<file path="src/rtl/snoop_bus_arbiter.sv">
// Round-robin snoop bus arbiter: one-hot grant held until packet end, retry, abandon or hold timeout.
// Optional per-master retry backoff masking is enabled by defining SB_RETRY_BACKOFF_EN.
module snoop_bus_arbiter #(
  parameter int NUM_MASTERS    = 4,
  parameter int MAX_HOLD       = 64,
  parameter int BACKOFF_CYCLES = 8
) (
  input  logic                           clk,
  input  logic                           rst,
  input  logic [NUM_MASTERS-1:0]         req_i,
  input  logic                           bus_valid_i,
  input  logic                           bus_end_i,
  input  logic                           retry_i,
  output logic [NUM_MASTERS-1:0]         gnt_o,
  output logic [$clog2(NUM_MASTERS)-1:0] owner_o,
  output logic                           busy_o,
  output logic                           timeout_o,
  output logic                           retry_o
);

  localparam int IW = $clog2(NUM_MASTERS);
  localparam int HW = $clog2(MAX_HOLD);
  localparam logic [HW-1:0] HOLD_LAST = HW'(MAX_HOLD - 1);
  localparam logic [NUM_MASTERS-1:0] ONE_HOT0 = NUM_MASTERS'(1);

  if (NUM_MASTERS < 2 || NUM_MASTERS > 8 || MAX_HOLD < 4 || BACKOFF_CYCLES < 1) begin : g_param_check
    $error("snoop_bus_arbiter: parameter out of range");
  end

  typedef enum logic [1:0] {IDLE, GRANTED, TURNAROUND} state_t;

  state_t                   state;
  logic [IW-1:0]            rr_ptr;
  logic [HW-1:0]            hold_cnt;
  logic                     seen_valid;
  logic [NUM_MASTERS-1:0]   eligible;
  logic                     found;
  logic [IW-1:0]            pick;
  logic                     abandon;
  logic                     hold_expired;
  logic                     grant_exit;
  logic [IW-1:0]            next_ptr;

`ifdef SB_RETRY_BACKOFF_EN
  localparam int BW = $clog2(BACKOFF_CYCLES + 1);
  logic [BW-1:0] backoff [NUM_MASTERS];

  always_comb begin
    eligible = '0;
    for (int i = 0; i < NUM_MASTERS; i++) begin
      eligible[i] = req_i[i] && (backoff[i] == '0);
    end
  end

  // A retried owner sits out arbitration until its counter drains.
  always_ff @(posedge clk) begin
    if (rst) begin
      for (int i = 0; i < NUM_MASTERS; i++) backoff[i] <= '0;
    end else begin
      for (int i = 0; i < NUM_MASTERS; i++) begin
        if (state == GRANTED && retry_i && owner_o == IW'(i)) begin
          backoff[i] <= BW'(BACKOFF_CYCLES);
        end else if (backoff[i] != '0) begin
          backoff[i] <= backoff[i] - BW'(1);
        end
      end
    end
  end
`else
  assign eligible = req_i;
`endif

  // First eligible requester searching upward from the rr pointer, wrapping.
  always_comb begin
    int            idx;
    logic [IW-1:0] idx_v;
    found = 1'b0;
    pick  = '0;
    idx   = 0;
    idx_v = '0;
    for (int i = 0; i < NUM_MASTERS; i++) begin
      idx = int'(rr_ptr) + i;
      if (idx >= NUM_MASTERS) idx = idx - NUM_MASTERS;
      idx_v = IW'(idx);
      if (!found && eligible[idx_v]) begin
        found = 1'b1;
        pick  = idx_v;
      end
    end
  end

  assign abandon      = !req_i[owner_o] && !seen_valid && !bus_valid_i;
  assign hold_expired = (hold_cnt == HOLD_LAST);
  assign grant_exit   = retry_i || bus_end_i || abandon || hold_expired;
  assign next_ptr     = (owner_o == IW'(NUM_MASTERS - 1)) ? '0 : owner_o + IW'(1);

  always_ff @(posedge clk) begin
    if (rst) begin
      state      <= IDLE;
      gnt_o      <= '0;
      owner_o    <= '0;
      busy_o     <= 1'b0;
      timeout_o  <= 1'b0;
      retry_o    <= 1'b0;
      rr_ptr     <= '0;
      hold_cnt   <= '0;
      seen_valid <= 1'b0;
    end else begin
      timeout_o <= 1'b0;
      retry_o   <= 1'b0;
      case (state)
        IDLE: begin
          if (found) begin
            state      <= GRANTED;
            gnt_o      <= ONE_HOT0 << pick;
            owner_o    <= pick;
            busy_o     <= 1'b1;
            hold_cnt   <= '0;
            seen_valid <= 1'b0;
          end
        end
        GRANTED: begin
          if (!hold_expired) hold_cnt <= hold_cnt + HW'(1);
          if (bus_valid_i) seen_valid <= 1'b1;
          if (grant_exit) begin
            state     <= TURNAROUND;
            gnt_o     <= '0;
            busy_o    <= 1'b0;
            rr_ptr    <= next_ptr;
            retry_o   <= retry_i;
            // A timeout pulse only when nothing of higher priority ended the grant.
            timeout_o <= hold_expired && !retry_i && !bus_end_i && !abandon;
          end
        end
        TURNAROUND: state <= IDLE;
        default:    state <= IDLE;
      endcase
    end
  end

endmodule

</file>
<file path="config.mk">
export PLATFORM = asap7
export DESIGN_NAME = snoop_bus_arbiter
export DESIGN_NICKNAME = d
export VERILOG_FILES = /design/src/rtl/snoop_bus_arbiter.sv
export SDC_FILE = /design/constraint.sdc
export NUM_CORES = 1
export LEC_CHECK = 0
export CAP_MARGIN = 20
export CELL_PAD_IN_SITES_DETAIL_PLACEMENT = 1
export CELL_PAD_IN_SITES_GLOBAL_PLACEMENT = 1
export CORE_MARGIN = 2.5
export CORE_UTILIZATION = 48
export CORNER = TC
export CTS_CLUSTER_DIAMETER = 10
export CTS_CLUSTER_SIZE = 14
export DETAILED_ROUTE_END_ITERATION = 16
export DONT_BUFFER_PORTS = 1
export PLACE_DENSITY = 0.83
export SYNTH_ARGS = -nofsm -noshare
export SYNTH_HDL_FRONTEND = slang
export SYNTH_SLANG_ARGS = --single-unit
</file>
<file path="constraint.sdc">
# times in ps, capacitances in fF
create_clock -name clk -period 280 [get_ports clk]
set_input_delay 28 -clock clk [delete_from_list [all_inputs] [get_ports clk]]
set_output_delay 28 -clock clk [all_outputs]
set_load 0.5 [all_outputs]
</file>
<file path="asap7_excerpts/config.mk">
# Excerpt of asap7/config.mk
# A value set with ?= is a default, which the design's own settings replace.
export DONT_USE_CELLS          = *x1p*_ASAP7* *xp*_ASAP7*
export DONT_USE_CELLS          += SDF* ICG*
export IO_PLACER_H             ?= M4
export IO_PLACER_V             ?= M5
export PLACE_DENSITY ?= 0.60
export MIN_ROUTING_LAYER       ?= M2
export MIN_CLK_ROUTING_LAYER   ?= M4
export MAX_ROUTING_LAYER       ?= M7
</file>
<file path="asap7_excerpts/tech.lef">
# Excerpt of asap7/lef/asap7_tech_1x_201209.lef
LAYER M1
  TYPE ROUTING ;
  DIRECTION VERTICAL ;
  PITCH 0.036 ;
  WIDTH 0.018 ;
END M1
LAYER M2
  TYPE ROUTING ;
  DIRECTION HORIZONTAL ;
  WIDTH 0.018 ;
  PITCH 0.045 0.036 ;
END M2
LAYER M3
  TYPE ROUTING ;
  DIRECTION VERTICAL ;
  PITCH 0.036 ;
  WIDTH 0.018 ;
END M3
LAYER M4
  TYPE ROUTING ;
  DIRECTION HORIZONTAL ;
  PITCH 0.048 ;
  WIDTH 0.024 ;
END M4
LAYER M5
  TYPE ROUTING ;
  DIRECTION VERTICAL ;
  PITCH 0.048 ;
  WIDTH 0.024 ;
END M5
LAYER M6
  TYPE ROUTING ;
  DIRECTION HORIZONTAL ;
  PITCH 0.064 ;
  WIDTH 0.032 ;
END M6
LAYER M7
  TYPE ROUTING ;
  DIRECTION VERTICAL ;
  PITCH 0.064 ;
  WIDTH 0.032 ;
  TYPE ROUTING ;
  DIRECTION VERTICAL ;
END M7
# Excerpt of asap7/lef/asap7sc7p5t_28_R_1x_220121a.lef
SITE asap7sc7p5t
  CLASS CORE ;
  SIZE 0.054 BY 0.270 ;
END asap7sc7p5t
</file>
<file path="asap7_excerpts/setRC.tcl">
# Excerpt of asap7/setRC.tcl
# kohm/um and fF/um, for estimates until the routed wires are extracted.
set_layer_rc -layer M2 -resistance 4.62311E-02 -capacitance 1.84542E-01
set_layer_rc -layer M3 -resistance 3.63251E-02 -capacitance 1.53955E-01
set_layer_rc -layer M4 -resistance 2.03083E-02 -capacitance 1.89434E-01
set_layer_rc -layer M5 -resistance 1.93005E-02 -capacitance 1.71593E-01
set_layer_rc -layer M6 -resistance 1.18619E-02 -capacitance 1.76146E-01
set_layer_rc -layer M7 -resistance 1.25311E-02 -capacitance 1.47030E-01
set_wire_rc -signal -resistance 3.23151E-02 -capacitance 1.73323E-01
set_wire_rc -clock -resistance 5.13971E-02 -capacitance 1.44549E-01
</file>
<file path="asap7_excerpts/cells.lib">
/* An excerpt, not the whole library; the values are those that the flow read. It holds, for a
   selection of cell families, the type with the most instances after synthesis of run 1. Some cells
   of the worst setup path after layout of run 1 are included. Some of that path's arcs have their
   delay table, in full. Further tables are examples, with their first few index points only. Units
   and nominal conditions, the same in each file, are given once. Everything else is left out. */
/* asap7/lib/NLDM/asap7sc7p5t_AO_RVT_TT_nldm_211120.lib.gz */
library (asap7sc7p5t_AO_RVT_TT_nldm_211120) {
  delay_model : table_lookup;
  capacitive_load_unit (1,ff);
  leakage_power_unit : "1pW";
  time_unit : "1ps";
  voltage_unit : "1V";
  nom_temperature : 25;
  nom_voltage : 0.7;
  operating_conditions (PVT_0P7V_25C) {
    process : 1;
    temperature : 25;
    voltage : 0.7;
  }
  cell (AO21x1_ASAP7_75t_R) {
    area : 0.08748;
    leakage_power () {
      value : 121.333;
    }
    pin (Y) {
      direction : output;
      function : "(A1 * A2) + (B)";
    }
    pin (A1) {
      direction : input;
      capacitance : 0.556025;
    }
    pin (A2) {
      direction : input;
      capacitance : 0.57002;
    }
    pin (B) {
      direction : input;
      capacitance : 0.570737;
    }
  }
}
/* asap7/lib/NLDM/asap7sc7p5t_INVBUF_RVT_TT_nldm_220122.lib.gz */
library (asap7sc7p5t_INVBUF_RVT_TT_nldm_211120) {
  cell (INVx1_ASAP7_75t_R) {
    area : 0.04374;
    leakage_power () {
      value : 51.1588;
    }
    pin (Y) {
      direction : output;
      function : "!A";
    }
    pin (A) {
      direction : input;
      capacitance : 0.619928;
    }
  }
}
/* asap7/lib/NLDM/asap7sc7p5t_SEQ_RVT_TT_nldm_220123.lib */
library (asap7sc7p5t_SEQ_RVT_TT_nldm_220123) {
  power_lut_template (passive_power_template_7x1) {
    variable_1 : input_transition_time;
  }
  cell (DFFHQNx1_ASAP7_75t_R) {
    area : 0.2916;
    leakage_power () {
      value : 229.737;
    }
    pin (QN) {
      direction : output;
      function : "IQN";
    }
    pin (CLK) {
      direction : input;
      capacitance : 0.474736;
      internal_power () {
        when : "(!D * !QN)";
        fall_power (passive_power_template_7x1) {
          index_1 ("5, 10");
          values ( \
            "0.573837, 0.570405" \
          );
        }
      }
    }
    pin (D) {
      direction : input;
      capacitance : 0.558822;
    }
    ff (IQN,IQNN) {
      clocked_on : "CLK";
      next_state : "!D";
    }
  }
}
/* asap7/lib/NLDM/asap7sc7p5t_SIMPLE_RVT_TT_nldm_211120.lib.gz */
library (asap7sc7p5t_SIMPLE_RVT_TT_nldm_211120) {
  lu_table_template (delay_template_7x7_x1) {
    variable_1 : input_net_transition;
    variable_2 : total_output_net_capacitance;
  }
  power_lut_template (power_template_7x7_x1) {
    variable_1 : input_transition_time;
    variable_2 : total_output_net_capacitance;
  }
  cell (NOR2x1_ASAP7_75t_R) {
    area : 0.08748;
    leakage_power () {
      value : 82.0628;
    }
    pin (Y) {
      direction : output;
      function : "(!A * !B)";
      internal_power () {
        related_pin : "B";
        rise_power (power_template_7x7_x1) {
          index_1 ("5, 10");
          index_2 ("0.72, 1.44");
          values ( \
            "0.228081, 0.232551", \
            "0.22085, 0.227728" \
          );
        }
      }
    }
    pin (A) {
      direction : input;
      capacitance : 1.00136;
    }
    pin (B) {
      direction : input;
      capacitance : 1.01718;
    }
  }
  cell (NOR2x2_ASAP7_75t_R) {
    area : 0.1458;
    pin (Y) {
      direction : output;
      function : "(!A * !B)";
      timing () {
        related_pin : "B";
        timing_sense : negative_unate;
        timing_type : combinational;
        cell_rise (delay_template_7x7_x1) {
          index_1 ("5, 10, 20, 40, 80, 160, 320");
          index_2 ("1.44, 2.88, 5.76, 11.52, 23.04, 46.08, 92.16");
          values ( \
            "8.34589, 11.2507, 17.0118, 28.2723, 50.7796, 95.738, 185.601", \
            "9.89096, 12.8734, 18.6496, 29.9308, 52.5435, 97.4514, 187.264", \
            "12.4282, 16.01, 21.7877, 33.1574, 55.6265, 100.49, 190.381", \
            "15.8227, 20.4957, 27.949, 39.6375, 62.1807, 107.256, 196.874", \
            "20.1114, 26.5314, 36.6688, 52.0416, 75.9927, 120.925, 210.315", \
            "25.5267, 34.1195, 47.5992, 68.4126, 100.217, 147.987, 238.288", \
            "32.1251, 43.3743, 61.5303, 89.5269, 132.023, 196.224, 293.337" \
          );
        }
      }
    }
    pin (A) {
      direction : input;
      capacitance : 1.93079;
    }
    pin (B) {
      direction : input;
      capacitance : 2.05083;
    }
  }
  cell (OR4x1_ASAP7_75t_R) {
    area : 0.10206;
    pin (Y) {
      direction : output;
      function : "(A) + (B) + (C) + (D)";
      timing () {
        related_pin : "D";
        timing_sense : positive_unate;
        timing_type : combinational;
        cell_fall (delay_template_7x7_x1) {
          index_1 ("5, 10, 20, 40, 80, 160, 320");
          index_2 ("0.72, 1.44, 2.88, 5.76, 11.52, 23.04, 46.08");
          values ( \
            "36.674, 40.7448, 47.3437, 58.3922, 78.1093, 115.792, 190.54", \
            "37.6846, 41.7428, 48.3407, 59.393, 79.099, 116.809, 191.546", \
            "39.549, 43.6281, 50.2253, 61.2706, 80.98, 118.685, 193.412", \
            "42.9612, 47.0284, 53.5922, 64.6341, 84.3385, 122.039, 196.768", \
            "47.8582, 52.0525, 58.8766, 70.0989, 89.9795, 127.712, 202.461", \
            "54.7942, 59.236, 66.3184, 77.8726, 98.0583, 136.125, 210.858", \
            "65.7483, 70.5089, 78.165, 90.1969, 110.737, 148.931, 224.166" \
          );
        }
      }
    }
    pin (A) {
      direction : input;
      capacitance : 0.596175;
    }
    pin (B) {
      direction : input;
      capacitance : 0.551855;
    }
    pin (C) {
      direction : input;
      capacitance : 0.547777;
    }
    pin (D) {
      direction : input;
      capacitance : 0.567232;
    }
  }
}
</file>
---- The excerpt's cells in the synthesized netlist of run 1 ----
cells by type
  cell type                      count  area of all instances (sq um)
  INVx1                          21     0.919
  DFFHQNx1                       20     5.832
  NOR2x1                         12     1.050
  AO21x1                         9      0.787
  OR4x1                          3      0.306
  NOR2x2                         1      0.146
  types not in the excerpt (26)  68     7.829
  all cells                      134    16.869

---- Slew, load and delay along the final worst setup path of run 1 ----
Extracted parasitics: loads include the wires, and delays are computed at the effective capacitance, not at the whole load.
launch
  path type ............................... flip-flop to flip-flop
  clock arrival at the launching flip-flop .. 48.6 ps
arcs
  cell type  arc        edges         input wire delay (ps)  input transition (ps)  output load (fF)  arc delay (ps)
  DFFHQNx1   CLK to QN  rise to fall  0.0                    37.8                   2.28              65.4
  OR4x1      D to Y     fall to fall  0.2                    31.5                   2.30              49.4
  OA211x2    A2 to Y    fall to fall  0.2                    25.7                   2.49              40.5
  OA211x2    A2 to Y    fall to fall  0.1                    19.6                   2.58              38.7
  OR3x1      C to Y     fall to fall  0.2                    19.6                   2.12              37.4
  NOR2x2     B to Y     fall to rise  0.2                    22.6                   0.64              10.8
at the end point
  arrival ................................. 291.7 ps
  data required time ...................... 320.7 ps
  setup slack ............................. 29.0 ps

==> results of run 1 <==
-- metal layers --
layer  vias up  share of wire  GRT usage
M1         481              -          -
M2         659           0.37     0.0687
M3          50           0.47     0.0680
M4          13          0.088     0.0168
M5           0          0.059     0.0192
M6           0              0          0
M7           -              0          0
-- kinds of logic (layout without fill, tap and decap cells) --
kind of cell	Yosys count	count (layout)
buffers and inverters	27	33
AND/OR/NAND/NOR	50	50
AO/OA/AOI/OAI	36	36
XOR/XNOR	1	1
flip-flops	20	20
-- power by group --
| part | switching [W] | total, W | internal, W |
|---|---|---|---|
| registers | 0.00000779 | 0.000101 | 0.0000931 |
| logic | 0.0000252 | 0.0000492 | 0.0000240 |
| clock network | 0.0000283 | 0.0000409 | 0.0000126 |
-- repair_timing --
item                                    in CTS  in global routing
hold endpoints to repair                    15                  0
hold buffers                                 4                  0
setup buffers                                0                  0
endpoints found under the setup margin       0                  0
-- worst min-delay path by stage --
stage | from | end | slack, ps | depth (start not counted)
after floorplan | retry_i | retry_o | 30 | 1
after global placement | rst | rr_ptr[1] | 26 | 1
after detailed placement | rst | rr_ptr[1] | 27 | 1
after CTS | retry_i | retry_o | 2 | 3
after global routing | retry_i | retry_o | 1 | 3
final | retry_i | retry_o | 5 | 3
-- critical path: stages, from the launching register on --
cell and delay [ps]:
DFFHQNx1 65, OR4x1 49, OA211x2 40, OA211x2 39, OR3x1 37, NOR2x2 11
-- metrics by stage --
stage / std cells / hold slack (ps) / util
finish: 182 / 5.08 / 0.554
global route: 182 / 1.28 / 0.554
CTS: 182 / 2.14 / 0.554
detailed placement: 174 / 26.6 / 0.536
global placement: 174 / 26.1 / 0.536
floorplan: 134 / 29.9 / -
-- flip-flops by register name, indices dropped and copies added (netlist names) --
name	flops
state	2
busy_o	1
hold_cnt	6
retry_o	1
timeout_o	1
gnt_o	4
rr_ptr	2
owner_o	2
seen_valid	1
-- area by class of cell --
type,count,share of cell area
clock buffers,3,0.0118
clock inverters,1,0.00395
repair buffers,7,0.0300
well taps,42,0.0663
flip-flops and latches,20,0.316
multi-input cells,87,0.519
inverters,22,0.0529
-- synth_stat cells, types with 2 or more instances --
master and count:
AO21x1 9, AND4x1 2, AND3x1 6, AOI211x1 4, NOR2x1 12, AOI221x1 3
OA211x2 7, BUFx3 2, DFFHQNx1 20, AND5x1 4, AND2x2 4, OR2x2 6
OAI22x1 3, INVx1 21, OA21x2 2, NAND2x1 7, BUFx2 2, AND3x2 2
OR3x1 3, OR4x1 3
==> summary.txt, run 1 <==
status -> completed
Compound-Gate Fraction of Synth Area -> 0.283
post-layout min period -> 251 ps
M3 WL -> 160 µm
Slew Viols, Final -> 0
Critical Path Sink -> hold_cnt[2]
M4 wire length -> 30 µm
CTS root buf -> BUFx2
Synth area leader -> DFFHQNx1
Power, Total -> 0.000191 W
CTS max path bufs -> 2
CP Data Required Time -> 321 ps
Routed M2 length -> 127 µm
Cell Area, Placed -> 17.9 µm²
die height -> 10.9 µm
Area Growth Syn to Fin -> 9.51%
synthesized flop and latch total -> 20
Worst-Skew Late Latency -> 49 ps
first-pass GRT wire length -> 554 µm
register clock-pin slew on the reported worst setup and hold paths -> 38 ps
die area -> 119 µm²
final worst slack -> 29.0 ps
LEAKAGE -> 13.8 nW
cts repair resizes -> 0
Adder-Cell Fraction of Synth Area -> 0
Final TNS setup -> 0 ps
Slew Limit Headroom -> 0.759
Multi-input gate area -> 9.59 µm²
CTS H-tree depth -> 1
Yosys top cell area share -> 0.346
grt ovf -> 0
Post-Layout Inst Area -> 18.5 µm²
Antenna diodes -> 0
FMAX -> 3980 MHz
antenna viol nets, final -> 0
Num CTS Buffers -> 3
Critical path origin -> hold_cnt[4]
first-iteration detailed-routing DRC count -> 17
syn_area_per_cell -> 0.126 µm²
Avg WL per Cell -> 1.86 µm
syn_nets -> 143
DP HPWL -> 264 µm
area share of xor/xnor cells in the synthesized design -> 0.00951
Ys Warns -> 1
core area -> 33.4 µm²
R2R Setup Slk -> 29 ps
Post-synth ARST share -> 0
RD Place Congestion -> 0.472
predominant post-synthesis flop cell -> DFFHQNx1
Synth Instances -> 134
worst-path maximum fanout -> 4
DR DRC count -> 0
Register Area -> 5.83 µm²
critical path type -> flip-flop to flip-flop
period utilisation layout -> 0.896
largest net degree at the start of global routing -> 13
largest family of logic cells by synthesized area -> compound AO/OA/AOI/OAI gates
post-placement setup slack -> 28.8 ps
Finish-stage setup viols -> 0
commonest non-fill, non-tap cells in the layout -> INVx1, DFFHQNx1, NOR2x1, AO21x1
row cnt -> 21
Post-Route WL -> 339 µm
synthesized area -> 16.9 µm²
critical path arrival -> 292 ps
share of layout cells above drive strength 1 -> 0.286
most common cell after layout, fill and taps aside -> INVx1
final hold viol count -> 0
vias per std cell -> 6.61
CTS tree -> built
FF-to-FF End -> hold_cnt[2]
fillcell total -> 249
register area share after synthesis -> 0.346
Worst Setup Start Kind -> flip-flop
Power Density -> 10300 nW/µm²
Vias -> 1203
worst vdd ir -> 0.00427 V
Crit. End Element -> flip-flop
top cells by area in the synthesized netlist -> DFFHQNx1, NOR2x1, INVx1, OA211x2, AO21x1
maxcap violations -> 0
Worst Hold Class -> input port to flip-flop
CTS sink cnt -> 20
RSZ-0062 raised after global routing -> false
I/O Pins -> 18
Worst Reg-to-Reg Cells -> 5
I/O Buffers -> 0
Starting Density -> 0.505
die width -> 10.9 µm
GRT Util Overall -> 0.0353
vias in the first global route -> 1171
Slew @ Worst Pin -> 77.2 ps
simple-gate share of the synthesized area -> 0.276
DRT Pass-1 Iters -> 3
reg2reg start -> hold_cnt[4]
Clock Skew -> 4.23 ps
final net count -> 150
count of cell types in the netlist -> 32
(Power assumes the default switching activity.)
==> inputs of run 2 (changes only) <==
Settings changed: ABC_AREA set to 1, CAP_MARGIN 20 to not set, CTS_CLUSTER_SIZE 14 to not set, PLACE_DENSITY 0.83 to 0.84.
==> run 2 against run 1 <==
Net effect:
- global-route usage is 1.2 points higher
- power grew to 3.3 times the previous value
- count of clock-buffer cells in the layout stayed put
- the run now ends with hold timing, setup timing unresolved
- register-to-register slack worse by 40 ps
- critical path type unchanged
==> summary.txt, run 2 <==
core area -> 43.4 µm² (was 33.4 µm²)
Clock Skew -> 5.56 ps (was 4.23 ps)
maxcap violations -> 0 (unchanged)
dpl cells -> 256 (was 174)
worst vdd ir -> 0.00359 V (was 0.00427 V)
M3 WL -> 262 µm (was 160 µm)
Worst-Skew Late Latency -> 50 ps (was 49 ps)
cts-stage hold buffer count -> 7 (was 4)
die height -> 11.8 µm (was 10.9 µm)
violated checks -> hold timing, setup timing
vias per std cell -> 6.07 (was 6.61)
Final TNS setup -> -60.8 ps (was 0 ps)
WHS -> -36.2 ps (was 5.08 ps)
commonest non-fill, non-tap cells in the layout -> NAND2x1, INVx1, NOR2x1, BUFx3, DFFHQNx1 (was INVx1, DFFHQNx1, NOR2x1, AO21x1)
DRT Pass-1 Iters -> 2 (was 3)
top cells by area in the synthesized netlist -> DFFHQNx1, NAND2x1, AOI21x1, NOR2x1, OAI21x1 (was DFFHQNx1, NOR2x1, INVx1, OA211x2, AO21x1)
Antenna diodes -> 0 (unchanged)
CTS max path bufs -> 2 (unchanged)
DP HPWL -> 407 µm (was 264 µm)
post-layout min period -> 291 ps (was 251 ps)
synthesized area -> 21.9 µm² (was 16.9 µm²)
grt ovf -> 0 (unchanged)
status -> finished with violations (was completed)
synthesized flop and latch total -> 20 (unchanged)
Crit. End Element -> flip-flop (unchanged)
Slew Limit Headroom -> 0.791 (was 0.759)
final worst slack -> -11.3 ps (was 29.0 ps)
count of cell types in the netlist -> 26 (was 32)
CP Data Required Time -> 328 ps (was 321 ps)
worst-path maximum fanout -> 6 (was 4)
final net count -> 238 (was 150)
Synth Instances -> 193 (was 134)
Ys Warns -> 1 (unchanged)
Avg WL per Cell -> 1.92 µm (was 1.86 µm)
syn_nets -> 202 (was 143)
FF-to-FF End -> gnt_o[3] (was hold_cnt[2])
largest net degree at the start of global routing -> 13 (unchanged)
predominant post-synthesis flop cell -> DFFHQNx1 (unchanged)
Worst Reg-to-Reg Cells -> 10 (was 5)
Critical Path Sink -> gnt_o[3] (was hold_cnt[2])
Finished Layout Cells -> 276 (was 182)
R2R Setup Slk -> -11 ps (was 29 ps)
cell with the most instances after synthesis -> NAND2x1 (was INVx1)
CTS sink cnt -> 20 (unchanged)
first-pass GRT wire length -> 841 µm (was 554 µm)
Starting Density -> 0.506 (was 0.505)
Power Density -> 23700 nW/µm² (was 10300 nW/µm²)
Worst Setup Start Kind -> flip-flop (unchanged)
row cnt -> 24 (was 21)
Post-synth ARST share -> 0 (unchanged)
max reg flops -> 6 (unchanged)
M4 wire length -> 57 µm (was 30 µm)
vias in the first global route -> 1692 (was 1171)
register clock-pin slew on the reported worst setup and hold paths -> 41 ps (was 38 ps)
Finish-stage setup viols -> 10 (was 0)
Routed M2 length -> 196 µm (was 127 µm)
Post-Route WL -> 529 µm (was 339 µm)
reg2reg start -> rr_ptr[0] (was hold_cnt[4])
Cell Area, Placed -> 24.6 µm² (was 17.9 µm²)
Critical path origin -> rr_ptr[0] (was hold_cnt[4])
Area Growth Syn to Fin -> 22.7% (was 9.51%)
Yosys top cell area share -> 0.266 (was 0.346)
critical path type -> flip-flop to flip-flop (unchanged)
period utilisation layout -> 1.04 (was 0.896)
syn_area_per_cell -> 0.114 µm² (was 0.126 µm²)
register area share after synthesis -> 0.266 (was 0.346)
Synth area leader -> DFFHQNx1 (unchanged)
Num CTS Buffers -> 3 (unchanged)
FMAX -> 3430 MHz (was 3980 MHz)
CTS root buf -> BUFx2 (unchanged)
Slew Viols, Final -> 0 (unchanged)
most common cell after layout, fill and taps aside -> NAND2x1 (was INVx1)
final core utilization -> 0.620 (was 0.554)
largest registers -> hold_cnt (6), gnt_o (4) (unchanged)
I/O Pins -> 18 (unchanged)
Post-Layout Inst Area -> 26.9 µm² (was 18.5 µm²)
LEAKAGE -> 22.9 nW (was 13.8 nW)
antenna viol nets, final -> 0 (unchanged)
die width -> 11.8 µm (was 10.9 µm)
I/O Buffers -> 0 (unchanged)
Slew @ Worst Pin -> 66.9 ps (was 77.2 ps)
final hold viol count -> 6 (was 0)
Vias -> 1676 (was 1203)
first-iteration detailed-routing DRC count -> 6 (was 17)
RD Place Congestion -> 0.493 (was 0.472)
RSZ-0062 raised after global routing -> true (was false)
GRT Util Overall -> 0.0469 (was 0.0353)
CTS tree -> built (unchanged)
DR DRC count -> 0 (unchanged)
Largest Register -> hold_cnt (unchanged)
share of layout cells above drive strength 1 -> 0.338 (was 0.286)
die area -> 138 µm² (was 119 µm²)
Worst Hold Class -> input port to flip-flop (unchanged)
critical path arrival -> 339 ps (was 292 ps)
top cells by count, synth -> NAND2x1, INVx1, NOR2x1 (was INVx1, DFFHQNx1, NOR2x1)
CTS H-tree depth -> 1 (unchanged)
[run 2: cell types whose count changed in the layout (fill, tap and decap cells not counted), sizes merged, moves of 4 or more]
cell / delta
NOR2: +15
OR2: -5
AND3: -7
INV: +9
AOI21: +18
OA211: -5
OAI21: +10
AOI211: -4
NAND2: +38
OA21: +4
BUF: +28
[run 2: timing repair]
action / in CTS / in global routing
pin swaps: 8 / 15
gates cloned: 1 / 0
gates resized for setup: 4 / 8
endpoints found under the setup margin: 6 / 13
setup buffers: 7 / 1
endpoints found under the hold margin: 9 / 6
[run 2: logic make-up after synthesis]
| group | count (synthesis) | share of synthesized area |
|---|---|---|
| AND/OR/NAND/NOR | 88 | 0.376 |
| AO/OA/AOI/OAI | 47 | 0.239 |
| buffers and inverters | 35 | 0.0970 |
| flip-flops | 20 | 0.266 |
| XOR/XNOR | 3 | 0.0219 |
[run 2: worst min-delay path by stage]
stage | startpoint | end | slack (ps) | cells after the start
3_5_place_dp | rst | gnt_o[2] | 25 | 1
6_report | rst | gnt_o[1] | -36 | 1
3_3_place_gp | rst | gnt_o[3] | 24 | 1
2_1_floorplan | retry_i | retry_o | 35 | 1
4_1_cts | rst | gnt_o[2] | -35 | 1
5_1_grt | rst | gnt_o[3] | -38 | 1
[run 2: worst max-delay path, cell delays in order (launching register included)]
cell      delay [ps]
DFFHQNx1          64
BUFx6f            29
BUFx12f           22
XOR2x2            43
OAI21x1           19
NAND2x1           27
OAI21x1           15
OAI21x1           18
NOR2x1            18
NAND2x1           19
AOI21x1           10
[run 2: final cells by class]
cell class,count,area [µm²]
clock inverters,1,0.0729
repair buffers,35,3.30
fillers,363,16.5
inverters,31,1.47
well taps,48,1.40
flip-flops and latches,20,5.83
clock buffers,3,0.219
multi-input cells,138,14.6
[run 2: layer usage]
layer | track usage | up-vias | part of all wire
M7 | 0 | - | 0
M6 | 0 | 0 | 0
M5 | 0.00594 | 0 | 0.025
M4 | 0.0241 | 7 | 0.11
M3 | 0.0983 | 71 | 0.50
M2 | 0.0974 | 924 | 0.37
M1 | - | 674 | -
[run 2: power by group]
group	internal, W	switching (W)	leakage [nW]
clock network	0.0000127	0.0000292	0.281
registers	0.000122	0.0000151	4.45
logic	0.000197	0.000263	18.1
[run 2: metrics by stage]
stage | setup WS [ps] | power, W
3_3_place_gp | 2.35 | 0.000536
3_5_place_dp | -3.57 | 0.000545
4_1_cts | -2.76 | 0.000624
6_report | -11.3 | 0.000639
5_1_grt | -18.9 | 0.000663
2_1_floorplan | 0.243 | 0.000464
